--- config.mk ---
export PLATFORM = asap7
export DESIGN_NAME = link_return_ctrl
export DESIGN_NICKNAME = d
export VERILOG_FILES = /design/src/rtl/link_return_ctrl.sv
export SDC_FILE = /design/constraint.sdc
export NUM_CORES = 1
export LEC_CHECK = 0
export BUFFER_PORTS_ARGS = -buffer_cell BUFx2_ASAP7_75t_R
export CAP_MARGIN = 10
export CORE_MARGIN = 1
export CORE_UTILIZATION = 46
export CORNER = BC
export CTS_CLUSTER_SIZE = 20
export DETAILED_ROUTE_END_ITERATION = 8
export HOLD_SLACK_MARGIN = 3.0
export PLACE_DENSITY_LB_ADDON = 0.05
export SLEW_MARGIN = 20
export SYNTH_ARGS = -nofsm -noshare
export SYNTH_HDL_FRONTEND = slang
export SYNTH_SLANG_ARGS = --single-unit
--- constraint.sdc ---
# times in ps, capacitances in fF
create_clock -name clk_i -period 397 [get_ports clk_i]
set_clock_uncertainty 20 [all_clocks]
set_input_delay 59.55 -clock clk_i [delete_from_list [all_inputs] [get_ports clk_i]]
set_output_delay 59.55 -clock clk_i [all_outputs]
set_load 2 [all_outputs]
--- src/rtl/link_return_ctrl.sv ---
// Link-back return sequencer: latches LR on request, flushes fetch/decode for
// FLUSH_CYCLES unstalled cycles, then redirects fetch to LR through a ready handshake.
module link_return_ctrl #(
  parameter int FLUSH_CYCLES = 2,
  parameter int PC_W         = 16,
  parameter int CNT_W        = 8
) (
  input  logic             clk_i,
  input  logic             rst_n_i,
  input  logic             link_back_i,
  input  logic [PC_W-1:0]  LR_i,
  input  logic             stall_i,
  input  logic             fetch_ready_i,
  output logic             pc_load_o,
  output logic [PC_W-1:0]  pc_target_o,
  output logic             flush_fetch_o,
  output logic             flush_decode_o,
  output logic             busy_o,
  output logic [CNT_W-1:0] ret_count_o,
  output logic             err_o
);

  typedef enum logic [1:0] {
    ST_IDLE,
    ST_FLUSH,
    ST_REDIRECT
  } state_t;

  state_t           r_state, w_state_next;
  logic [PC_W-1:0]  r_target, w_target_next;
  logic [3:0]       r_cnt, w_cnt_next;
  logic [CNT_W-1:0] r_ret_count, w_ret_count_next;
  logic             r_err, w_err_next;

  always_ff @(posedge clk_i) begin
    if (!rst_n_i) begin
      r_state     <= ST_IDLE;
      r_target    <= '0;
      r_cnt       <= '0;
      r_ret_count <= '0;
      r_err       <= 1'b0;
    end else begin
      r_state     <= w_state_next;
      r_target    <= w_target_next;
      r_cnt       <= w_cnt_next;
      r_ret_count <= w_ret_count_next;
      r_err       <= w_err_next;
    end
  end

  always_comb begin
    w_state_next     = r_state;
    w_target_next    = r_target;
    w_cnt_next       = r_cnt;
    w_ret_count_next = r_ret_count;
    w_err_next       = r_err;
    case (r_state)
      ST_IDLE: begin
        if (link_back_i && !stall_i) begin
          w_target_next = LR_i & ~PC_W'(1);
          w_cnt_next    = 4'(FLUSH_CYCLES - 1);
          w_state_next  = ST_FLUSH;
        end
      end
      ST_FLUSH: begin
        if (link_back_i) w_err_next = 1'b1;
        if (!stall_i) begin
          if (r_cnt == 4'd0) w_state_next = ST_REDIRECT;
          else               w_cnt_next   = r_cnt - 4'd1;
        end
      end
      ST_REDIRECT: begin
        // A request on the completing edge is re-evaluated in IDLE, not flagged.
        if (fetch_ready_i) begin
          w_state_next = ST_IDLE;
          if (r_ret_count != '1) w_ret_count_next = r_ret_count + CNT_W'(1);
        end else if (link_back_i) begin
          w_err_next = 1'b1;
        end
      end
      default: w_state_next = ST_IDLE;
    endcase
  end

  assign flush_fetch_o  = (r_state == ST_FLUSH);
  assign flush_decode_o = (r_state == ST_FLUSH);
  assign pc_load_o      = (r_state == ST_REDIRECT);
  assign pc_target_o    = (r_state == ST_REDIRECT) ? r_target : '0;
  assign busy_o         = (r_state != ST_IDLE);
  assign ret_count_o    = r_ret_count;
  assign err_o          = r_err;

endmodule

======== Word-level counts from Yosys, hierarchy flattened ========
Index checks and enable logic that the tools add are counted.
cells by class
  add/sub/neg operators ................... 2
  equal/unequal tests ..................... 9
  multiplexer cells ....................... 13
  reduce and logical (&&, ||, !) cells .... 12
operators by type and width
  operator                                                                 number
  16-bit 2-to-1 mux                                                        1
  4-bit 2-to-1 mux                                                         3
  2-bit inequality test, second input constant                             5
  8-bit by 1-bit adder with 8-bit output, second input constant            1
  2-bit 2-to-1 mux                                                         4
  8-bit inequality test, second input constant                             1
  4-bit one-hot mux with 2 select lines                                    1
  4-bit AND reduction                                                      2
  2-bit one-hot mux with 3 select lines                                    1
  2-bit nonzero test                                                       3
  4-bit zero test                                                          1
  2-bit AND reduction                                                      2
  4-bit by 1-bit subtractor with 4-bit output, second input constant       1
  3-bit AND reduction                                                      1
  2-bit by 1-bit == test with 1-bit output, second input constant          1
  2-bit == test, second input constant                                     1
  2-bit zero test                                                          1
  1-bit 2-to-1 mux                                                         2
  2-bit by 1-bit inequality test with 1-bit output, second input constant  1
  1-bit one-hot mux with 2 select lines                                    1
  1-bit logical AND                                                        1
  1-bit zero test                                                          1
storage, ports and cells
  register bits after elaboration ......... 30
  input bits .............................. 21
  output and inout port bits .............. 29
  logic and storage cells ................. 41

======== Depth between registers and ports, before layout ========
Gate-level depths: netlist (run 1).
  depth after elaboration ................. 4
  depth in mapped cells ................... 6
  gate-level depth less buffers ........... 4

======== Least setup slack after synthesis (run 1) ========
Ideal clock, no wire load.
  kind .................................... reg2out
  start point ............................. register r_state[1]
  end point ............................... output port pc_target_o[10]
  arrival time ............................ 155.0 ps
  setup slack ............................. 162.5 ps
  cell stages (with the launch flop) ...... 6
  buffers on the path ..................... 2
  cell sequence ........................... DFFHQNx1 > BUFx3 > INVx1 > NAND2x1 > BUFx2 > NOR2x1
on the way
  cells in the longest elaborated chain, start to end .. 2
ends and longest elaborated chain
  what                      line  RTL
  start: declaration        29    state_t r_state, w_state_next;
  start signal: assignment  43    r_state <= w_state_next;
  2-bit == test             88    assign pc_target_o = (r_state == ST_REDIRECT) ? r_target : '0;
  16-bit 2-to-1 mux         88
  end: declaration          15    output logic [PC_W-1:0] pc_target_o,
No other way between the ends.

======== Worst setup path in the final report (run 1) ========
  start point ............................. register r_state[1]
  end point ............................... output port pc_target_o[3]
Same word-level chain as after synthesis.

==> metrics.txt, run 1 <==
critical-path cell with the highest stage delay=NAND2x1_ASAP7_75t_R; arrival time worst endpoint=between 200 and 250 ps; num ports=50; leakage=15.61 nW; synthesized area per cell=between 0.1 and 0.15 µm²; fraction of final layout cells with drive strength greater than 1=approximately two fifths; internal power=roughly 0.00021 W; most area-hungry cell type in the Yosys netlist=DFFHQNx1_ASAP7_75t_R; post_cts resized=0; run status=complete, no violations; initial core utilization=approximately half; Critical Path Sink Type=output pin; cell-by-cell trace of the critical path=INVx1, NAND2x1, NOR2x1, BUFx2; Cell Area, Synth=~21 µm²; dominant cells by area after synthesis=DFFHQNx1_ASAP7_75t_R 42%, OA211x2_ASAP7_75t_R 11%, NAND2x1_ASAP7_75t_R 9.2%; kind of launch point of the worst setup path=flip-flop; Buf/Inv on CP=2; final critical delay including setup and external delays=approximately 320 ps; transition time at the pin with the least slew margin=183.2 ps; synthesis warning total=1; FILL cells=approximately 240; post-DP HPWL=roughly 300 µm; number of buffers inserted by hold repair at cts=0; number of buffers inserted by port buffering=between 40 and 50; number of nets still failing antenna checks after routing=0; overall fraction of global-route tracks in use=6.674%; asr flop ratio synth=0%; latest clock arrival within the worst-skew pair=between 30 and 40 ps; cell types with the highest counts after synthesis=30 x DFFHQNx1_ASAP7_75t_R, 22 x NAND2x1_ASAP7_75t_R, 19 x INVx1_ASAP7_75t_R, 19 x OA211x2_ASAP7_75t_R, 17 x NOR2x1_ASAP7_75t_R; ANT cells=0; DRC viols=0; net switching power=between 0.00006 and 0.00007 W; final setup fails=0; GPL Wtd Cong=roughly 0.52; setup total negative slack=0 ps; register share of total power=between 40% and 50%; synthesis-to-layout area growth=24.89%; launch point of the worst reg-to-reg path=r_state[0]; largest stage delay on the critical path=about 70 ps; total detailed-routing wirelength=~400 µm; count of maximum capacitance violations=0; core area=approximately 43 µm²; via density per instance=between 6 and 7; Worst slew margin=approximately 43%; utilization after layout=60.18%; CTS Buf Count=5; post-route total power=around 0.00027 W; Cells after Synth=approximately 170; period utilisation layout=roughly four fifths; fraction of the yosys area taken by sequential cells=41.84%; Hold Vio Cnt, Final=0; Worst Path Required=~320 ps; global-route wire length before repair=between 600 and 700 µm; area enclosed by the die boundary=between 70 and 80 µm²; Longest Clk Path Bufs=2; floorplan die height=approximately 9 µm; top flip-flop cell by instance count after synthesis=DFFHQNx1_ASAP7_75t_R; source of the worst hold timing path=r_cnt[3]; dominant delay contributor by cell family on the critical path=simple AND/OR/NAND/NOR gates; final net count=around 230; Distinct cells, synth=21; relative contribution of combinational cells to total power=a little under an eighth; synthesized flop and latch total=30; post-CTS setup-driven buffer insertion count=0; global-route congestion overflow total=0; CTS Root Buffer Type=BUFx2_ASAP7_75t_R; Post-Syn Nets=roughly 190; CTS tree=built; via count=1,606; worst IR drop on VDD=~2500 µV; share of the synthesized area in the top cell type=around two fifths; H-tree lvl count=2; CP Launch Point=r_state[1]; Pre-Repair DR Iteration Count=4; sw frac=roughly 23%; highest clock rate=3.169 GHz; clock slew at the register clock pins of the worst setup and hold paths=between 20 and 25 ps; number of rows in the core area=24; routed wirelength normalized by instance count=around 1.6 µm; library cell with the highest instance count after synthesis=DFFHQNx1_ASAP7_75t_R; class of the most critical setup path=reg2out; pin count of the biggest net entering global routing=31; Detailed Route Iter0 Violations=37; worst hold path class=reg2reg; clk sink count=30; highest fanout seen on the critical path=16; die outline width=8.741 µm; Pwr Density=~11,000 mW/mm²; Final Max Slew Viols=0; clock network power share=roughly two fifths; number of global-route vias before repair=roughly 1,500; setup repair after global routing missed its margin=no
## worst paths after layout
kind / end / slack, ps / depth (start not counted)
setup / recovery: pc_target_o[3] / 81 / 4
hold / removal: r_cnt[3] / 17 / 1
setup reg to reg: r_target[5] / 123 / 4
hold reg to reg: r_cnt[3] / 17 / 1
## sequential cells by signal, indices dropped and copies added (netlist names)
signal	flops
r_state	2
r_target	15
r_cnt	4
err_o	1
ret_count_o	8
## through the flow
stage          setup WS, ps  area, µm²  instances  hold WS, ps
6_report              81.43      26.11        259        17.46
4_1_cts               82.43      26.11        259        17.80
3_5_place_dp          125.4      24.96        251        16.41
2_1_floorplan         162.5      20.91        166        14.79
5_1_grt               69.93      26.11        259        17.70
3_3_place_gp          125.9      24.96        251        16.94
## power by group through the flow
stage,logic [W],clock network (W),registers (W)
final,0.0000324,0.000115,0.000127
after global routing,0.0000339,0.000120,0.000127
after CTS,0.0000324,0.000117,0.000127
after detailed placement,0.0000322,0,0.000131
after global placement,0.0000318,0,0.000131
after floorplan,0.0000257,0,0.000130
## layer usage
layer	share of wire (%)	GRT usage, %	wire length (µm)
M4	8.9	3.432	36
M6	0	0	0
M3	44	12.06	178
M7	0	0	0
M5	5.9	2.918	24
M2	41	14.46	165
## kinds of logic (layout without fill, tap and decap cells)
logic type / after synthesis / after routing / share of synthesized area [%]
simple gates: 70 / 70 / 30.61
compound gates: 36 / 36 / 19.67
flops: 30 / 30 / 41.84
buf+inv: 29 / 74 / 7.671
other cells: 1 / 1 / 0.2092
## layout make-up
cell class	count	area, µm²	area share (%)
inverter	19	0.8311	3.183
timing repair buffer	47	3.426	13.12
clock buffer	8	1.152	4.411
multi-input combinational	106	10.51	40.26
tap	48	1.400	5.360
sequential	30	8.748	33.50
tie	1	0.04374	0.1675
## cells in the final DEF, fill, tap and decap left out, drive strengths merged, types with 2 or more instances in the layout
cell,count
OR2,3
INV,19
NAND2,22
DFFHQN,30
NOR2,17
OR5,4
OR4,6
OA21,6
OAI21,4
AO21,4
AOI211,2
OR3,4
BUF,55
AND2,3
AND3,7
AND4,3
OA211,19
(Power assumes the default switching activity.)
==> run 2, diff against run 1 <==
==> constraint.sdc (replaced) <==
# times in ps, capacitances in fF
create_clock -name clk_i -period 276 [get_ports clk_i]
set_clock_uncertainty 20 [all_clocks]
set_input_delay 41.4 -clock clk_i [delete_from_list [all_inputs] [get_ports clk_i]]
set_output_delay 41.4 -clock clk_i [all_outputs]
set_load 2 [all_outputs]
==> run 2 against run 1 <==
- clock power grew 3%
- combinational power grew 65%
- first-iteration DRC count shrank 51%
- largest cell class unchanged
- critical path depth grew 1
- highest routed layer unchanged
- die area is the same
- global-route usage grew 0.48 points
- sequential power grew 43%
- worst setup slack lost 47 ps
==> metrics.txt, run 2 (synthesis results as in run 1) <==
number of rows in the core area=24; final net count=about 250; most frequent cells in the layout=68 x BUFx2_ASAP7_75t_R, 30 x DFFHQNx1_ASAP7_75t_R, 22 x NAND2x1_ASAP7_75t_R; Worst slew margin=between 70% and 80%; DRC viols=0; period utilisation layout=between 80% and 90%; class of the most critical setup path=reg2out; flip-flop count of the largest register, all copies and words added=15; setup total negative slack=0 ps; worst hold margin=a little over 8 ps; die outline width=approximately 8.7 µm; floorplan die height=a little under 9 µm; via count=around 1,700; finished layout cell area=around 27 µm²; setup repair after global routing missed its margin=no; clk sink count=30; run status=complete, no violations; area enclosed by the die boundary=around 76 µm²; latest clock arrival within the worst-skew pair=between 30 and 40 ps; kind of launch point of the worst setup path=flip-flop; Final Max Slew Viols=0; post-CTS setup-driven buffer insertion count=0; Hold Vio Cnt, Final=0; total detailed-routing wirelength=~420 µm; placement-stage cell area=25.40 µm²; Worst Path Required=between 200 and 250 ps; worst IR drop on VDD=~2300 µV; number of global-route vias before repair=1,680; leakage=between 15 and 20 nW; post-route total power=approximately 0.00035 W; core area=about 43 µm²; number of nets still failing antenna checks after routing=0; Reg with most FFs=r_target; post-DP HPWL=roughly 300 µm; final setup fails=0; Critical Path Sink Type=output pin; worst hold path class=in2reg; post_cts resized=0; clock slew at the register clock pins of the worst setup and hold paths=between 20 and 25 ps; H-tree lvl count=2; Longest Clk Path Bufs=2; routed wirelength normalized by instance count=roughly 1.5 µm; GPL Wtd Cong=0.5132; Pre-Repair DR Iteration Count=2; fraction of final layout cells with drive strength greater than 1=~46%; ANT cells=0; Pwr Density=about 13,000 mW/mm²; via density per instance=about 6; initial core utilization=between 40% and 50%; transition time at the pin with the least slew margin=between 70 and 80 ps; num ports=50; highest fanout seen on the critical path=16; CTS Root Buffer Type=BUFx2_ASAP7_75t_R; Detailed Route Iter0 Violations=18; global-route congestion overflow total=0; CTS Buf Count=5; global-route wire length before repair=around 730 µm; CTS tree=built; count of maximum capacitance violations=0; final critical delay including setup and external delays=241.5 ps; number of buffers inserted by port buffering=47; synthesis-to-layout area growth=30.47%; pin count of the biggest net entering global routing=31; arrival time worst endpoint=between 150 and 200 ps; most common cell after layout, fill and taps aside=BUFx2_ASAP7_75t_R; FILL cells=251; highest clock rate=approximately 4.1 GHz; overall fraction of global-route tracks in use=about 7%
run 2: cell types whose count changed in the layout (fill, tap and decap cells not counted), sizes merged:
cell / before / now
BUF: 55 / 75
run 2: path summary, 6_finish.rpt:
kind                            cells past startpoint             end  slack, ps            from
worst max-delay path                                5  pc_target_o[1]         34      r_state[1]
worst max register to register                      4  ret_count_o[6]         73  ret_count_o[0]
worst min register to register                      1        r_cnt[3]         17        r_cnt[3]
worst min-delay path                                3  ret_count_o[7]          8         rst_n_i
run 2: layout make-up:
type | count | area, µm² | share of cell area (%)
Multi-Input combinational cell | 106 | 10.51 | 38.54
Inverter | 19 | 0.8311 | 3.046
Tie cell | 1 | 0.04374 | 0.1603
Clock buffer | 8 | 0.7873 | 2.886
Sequential cell | 30 | 8.748 | 32.07
Timing Repair Buffer | 67 | 4.957 | 18.17
Tap cell | 48 | 1.400 | 5.131
run 2: report_power, final:
part	total, W	internal, W	switching [W]
Sequential	0.000181	0.000174	0.00000728
Combinational	0.0000535	0.0000280	0.0000255
Clock	0.000119	0.0000619	0.0000567
Total	0.000353	0.000264	0.0000894
run 2: layer usage:
metal | part of all wire (%) | GRT usage [%] | wire length [µm]
M2 | 39 | 16.02 | 165
M3 | 46 | 13.39 | 193
M4 | 9.2 | 2.842 | 39
M5 | 5.7 | 2.806 | 24
M6 | 0 | 0 | 0
M7 | 0 | 0 | 0
run 2: critical path, cell delays in order (launching register included):
cell and delay, ps:
DFFHQNx1_ASAP7_75t_R 41, INVx1_ASAP7_75t_R 23, NAND2x1_ASAP7_75t_R 16, BUFx3_ASAP7_75t_R 30
NOR2x1_ASAP7_75t_R 12, BUFx2_ASAP7_75t_R 17
run 2: metrics by stage:
step | util (%) | cells | setup WS (ps)
floorplan | - | 166 | 59.62
global placement | 58.53 | 256 | 68.51
detailed placement | 58.53 | 256 | 68.18
CTS | 62.70 | 278 | 34.54
global route | 62.87 | 279 | 27.13
finish | 62.87 | 279 | 34.46
run 2: timing repair:
action,in CTS,in global routing
endpoints found under the setup margin,0,0
hold buffers,14,1
hold endpoints to repair,14,1
==> run 3, diff against run 2 <==
--- a/config.mk
+++ b/config.mk
@@ -8,11 +8,11 @@
 export BUFFER_PORTS_ARGS = -buffer_cell BUFx2_ASAP7_75t_R
 export CAP_MARGIN = 10
 export CORE_MARGIN = 1
-export CORE_UTILIZATION = 46
+export CORE_UTILIZATION = 52
 export CORNER = BC
 export CTS_CLUSTER_SIZE = 20
 export DETAILED_ROUTE_END_ITERATION = 8
-export HOLD_SLACK_MARGIN = 3.0
+export HOLD_SLACK_MARGIN = 12.0
 export PLACE_DENSITY_LB_ADDON = 0.05
 export SLEW_MARGIN = 20
 export SYNTH_ARGS = -nofsm -noshare
==> constraint.sdc (replaced) <==
# times in ps, capacitances in fF
create_clock -name clk_i -period 240 [get_ports clk_i]
set_clock_uncertainty 20 [all_clocks]
set_input_delay 36 -clock clk_i [delete_from_list [all_inputs] [get_ports clk_i]]
set_output_delay 36 -clock clk_i [all_outputs]
set_load 2 [all_outputs]
==> run 3 against run 2 <==
- critical path depth stayed put
- first-iteration DRC count is 56% higher
- worst setup slack worse by 19 ps
- non-clock buffer count is 19 higher
- worst hold slack better by 7.6 ps
- sequential share of layout area is 1.6 points lower
- via count is 6.4% higher
- design area is 5.2% higher
- final cell count is 5.7% higher
- register-to-register slack worse by 32 ps
- global-route usage is 1.0 points higher
==> metrics.txt, run 3 (synthesis results as in run 1) <==
CP endpoint=pc_target_o[9]; class of the most critical setup path=reg2out; setup total negative slack=0 ps; overall fraction of global-route tracks in use=just over 8%; instance count on the critical path=5; initial core utilization=approximately 54%; num ports=50; synthesis-to-layout area growth=37.31%; launch point of the worst reg-to-reg path=ret_count_o[4]; final setup fails=0; Pwr Density=between 10,000 and 15,000 mW/mm²; number of rows in the core area=23; CTS Buf Count=5; H-tree lvl count=2; core area=between 30 and 40 µm²; most frequent cells in the layout=85 x BUFx2_ASAP7_75t_R, 30 x DFFHQNx1_ASAP7_75t_R, 22 x NAND2x1_ASAP7_75t_R; clk sink count=30; area enclosed by the die boundary=69.56 µm²; via density per instance=between 6 and 7; DRC viols=0; floorplan die height=between 8 and 9 µm; number of global-route vias before repair=around 1,700; Worst slew margin=just under 80%; number of nets still failing antenna checks after routing=0; fraction of final layout cells with drive strength greater than 1=between 50% and 60%; Worst Setup Slack post-DPL=between 30 and 40 ps; M3 layer wire length in the routed design=between 200 and 250 µm; total detailed-routing wirelength=roughly 430 µm; latest clock arrival within the worst-skew pair=roughly 36 ps; Hold Vio Cnt, Final=0; worst IR drop on VDD=5250 µV; CTS Root Buffer Type=BUFx2_ASAP7_75t_R; leakage=roughly 18 nW; via count=approximately 1,800; ANT cells=0; clock slew at the register clock pins of the worst setup and hold paths=21 ps; transition time at the pin with the least slew margin=around 70 ps; count of maximum capacitance violations=0; Worst Path Required=approximately 180 ps; flip-flop count of the largest register, all copies and words added=15; sum of routed wire segments on M2=around 160 µm; most common cell after layout, fill and taps aside=BUFx2_ASAP7_75t_R; CP Launch Point=r_state[0]; GPL Wtd Cong=between 0.5 and 0.6; Pre-Repair DR Iteration Count=3; number of cells traversed by the worst register-to-register path=4; FF-to-FF setup slack=about 41 ps; dominant delay contributor by cell family on the critical path=buffers and inverters; Reg with most FFs=r_target; arrival time worst endpoint=169 ps; total M4 wirelength after detailed routing=around 43 µm; period utilisation layout=93.59%; worst hold path class=in2reg; post-route worst setup slack=about 15 ps; Final Max Slew Viols=0; largest stage delay on the critical path=about 40 ps; final net count=270; Buf/Inv on CP=3; critical-path cell with the highest stage delay=DFFHQNx1_ASAP7_75t_R; highest fanout seen on the critical path=16; kind of launch point of the worst setup path=flip-flop; CTS tree=built; final critical delay including setup and external delays=224.6 ps; highest clock rate=4.452 GHz; pin count of the biggest net entering global routing=31; routed wirelength normalized by instance count=approximately 1.5 µm; die outline width=between 8 and 9 µm; setup repair after global routing missed its margin=no; Critical Path Sink Type=output pin; number of buffers inserted by port buffering=47; global-route wire length before repair=719 µm; RR Endpoint=ret_count_o[6]; global-route congestion overflow total=0; Detailed Route Iter0 Violations=28; cell-by-cell trace of the critical path=BUFx3, NAND2x1, BUFx4f, NOR2x1, BUFx2; Longest Clk Path Bufs=2; run status=complete, no violations; post-DP HPWL=roughly 300 µm
## run 3: cell types whose count changed in the layout (fill, tap and decap cells not counted)
cell                previous run  this run
BUFx12_ASAP7_75t_R             1         2
BUFx2_ASAP7_75t_R             68        85
INVx1_ASAP7_75t_R             19        18
INVx2_ASAP7_75t_R              0         1
## run 3: where the power goes
| part | total, W | internal (W) | switching [W] |
|---|---|---|---|
| clock network | 0.000149 | 0.0000840 | 0.0000646 |
| registers | 0.000208 | 0.000200 | 0.00000840 |
| logic | 0.0000683 | 0.0000372 | 0.0000311 |
| total | 0.000425 | 0.000321 | 0.000104 |
## run 3: cell type report
cell class                      instances  area, µm²
Sequential cell                        30      8.748
Tie cell                                1    0.04374
Clock buffer                            7     0.8311
Fill cell                             214      10.19
Multi-Input combinational cell        106      10.51
Tap cell                               46      1.341
Timing Repair Buffer                   86      6.386
Inverter                               19     0.8456
## run 3: metrics by stage
| step | power [W] | hold slack [ps] | instances | util (%) | cell area [µm²] |
|---|---|---|---|---|---|
| final | 0.0004252 | 15.77 | 295 | 73.80 | 28.71 |
| after global routing | 0.0004354 | 15.64 | 295 | 73.80 | 28.71 |
| after CTS | 0.0004251 | 16.09 | 295 | 73.69 | 28.66 |
| after detailed placement | 0.0002715 | 17.21 | 255 | 65.37 | 25.43 |
| after global placement | 0.0002704 | 15.49 | 255 | 65.37 | 25.43 |
| after floorplan | 0.0002573 | 14.79 | 166 | - | 20.91 |
## run 3: worst min-delay path by stage
stage / from / end / cells past startpoint
after detailed placement: r_cnt[3] / r_cnt[3] / 1
final: rst_n_i / ret_count_o[7] / 4
after global routing: rst_n_i / ret_count_o[7] / 4
after global placement: r_cnt[3] / r_cnt[3] / 1
after CTS: rst_n_i / ret_count_o[7] / 4
after floorplan: r_cnt[3] / r_cnt[3] / 1
## run 3: per-layer routing
metal | share of wire [%] | vias to the layer above | track usage, %
M1 | - | 732 | -
M2 | 36 | 927 | 16.50
M3 | 50 | 99 | 16.64
M4 | 9.9 | 27 | 4.053
M5 | 3.5 | 0 | 2.668
M6 | 0 | 0 | 0
M7 | 0 | - | 0
## run 3: timing repair
action	4_1_cts	5_1_grt
endpoints found under the setup margin	0	16
endpoints found under the hold margin	20	0
setup buffers	0	0
gates resized for setup	0	2
hold buffers	33	0
## run 3: tightest hold or removal path, delay by kind of cell
kind | cells | cell delay [ps]
buffers and inverters | 3 | 40
AOI/OAI and AO/OA | 1 | 9
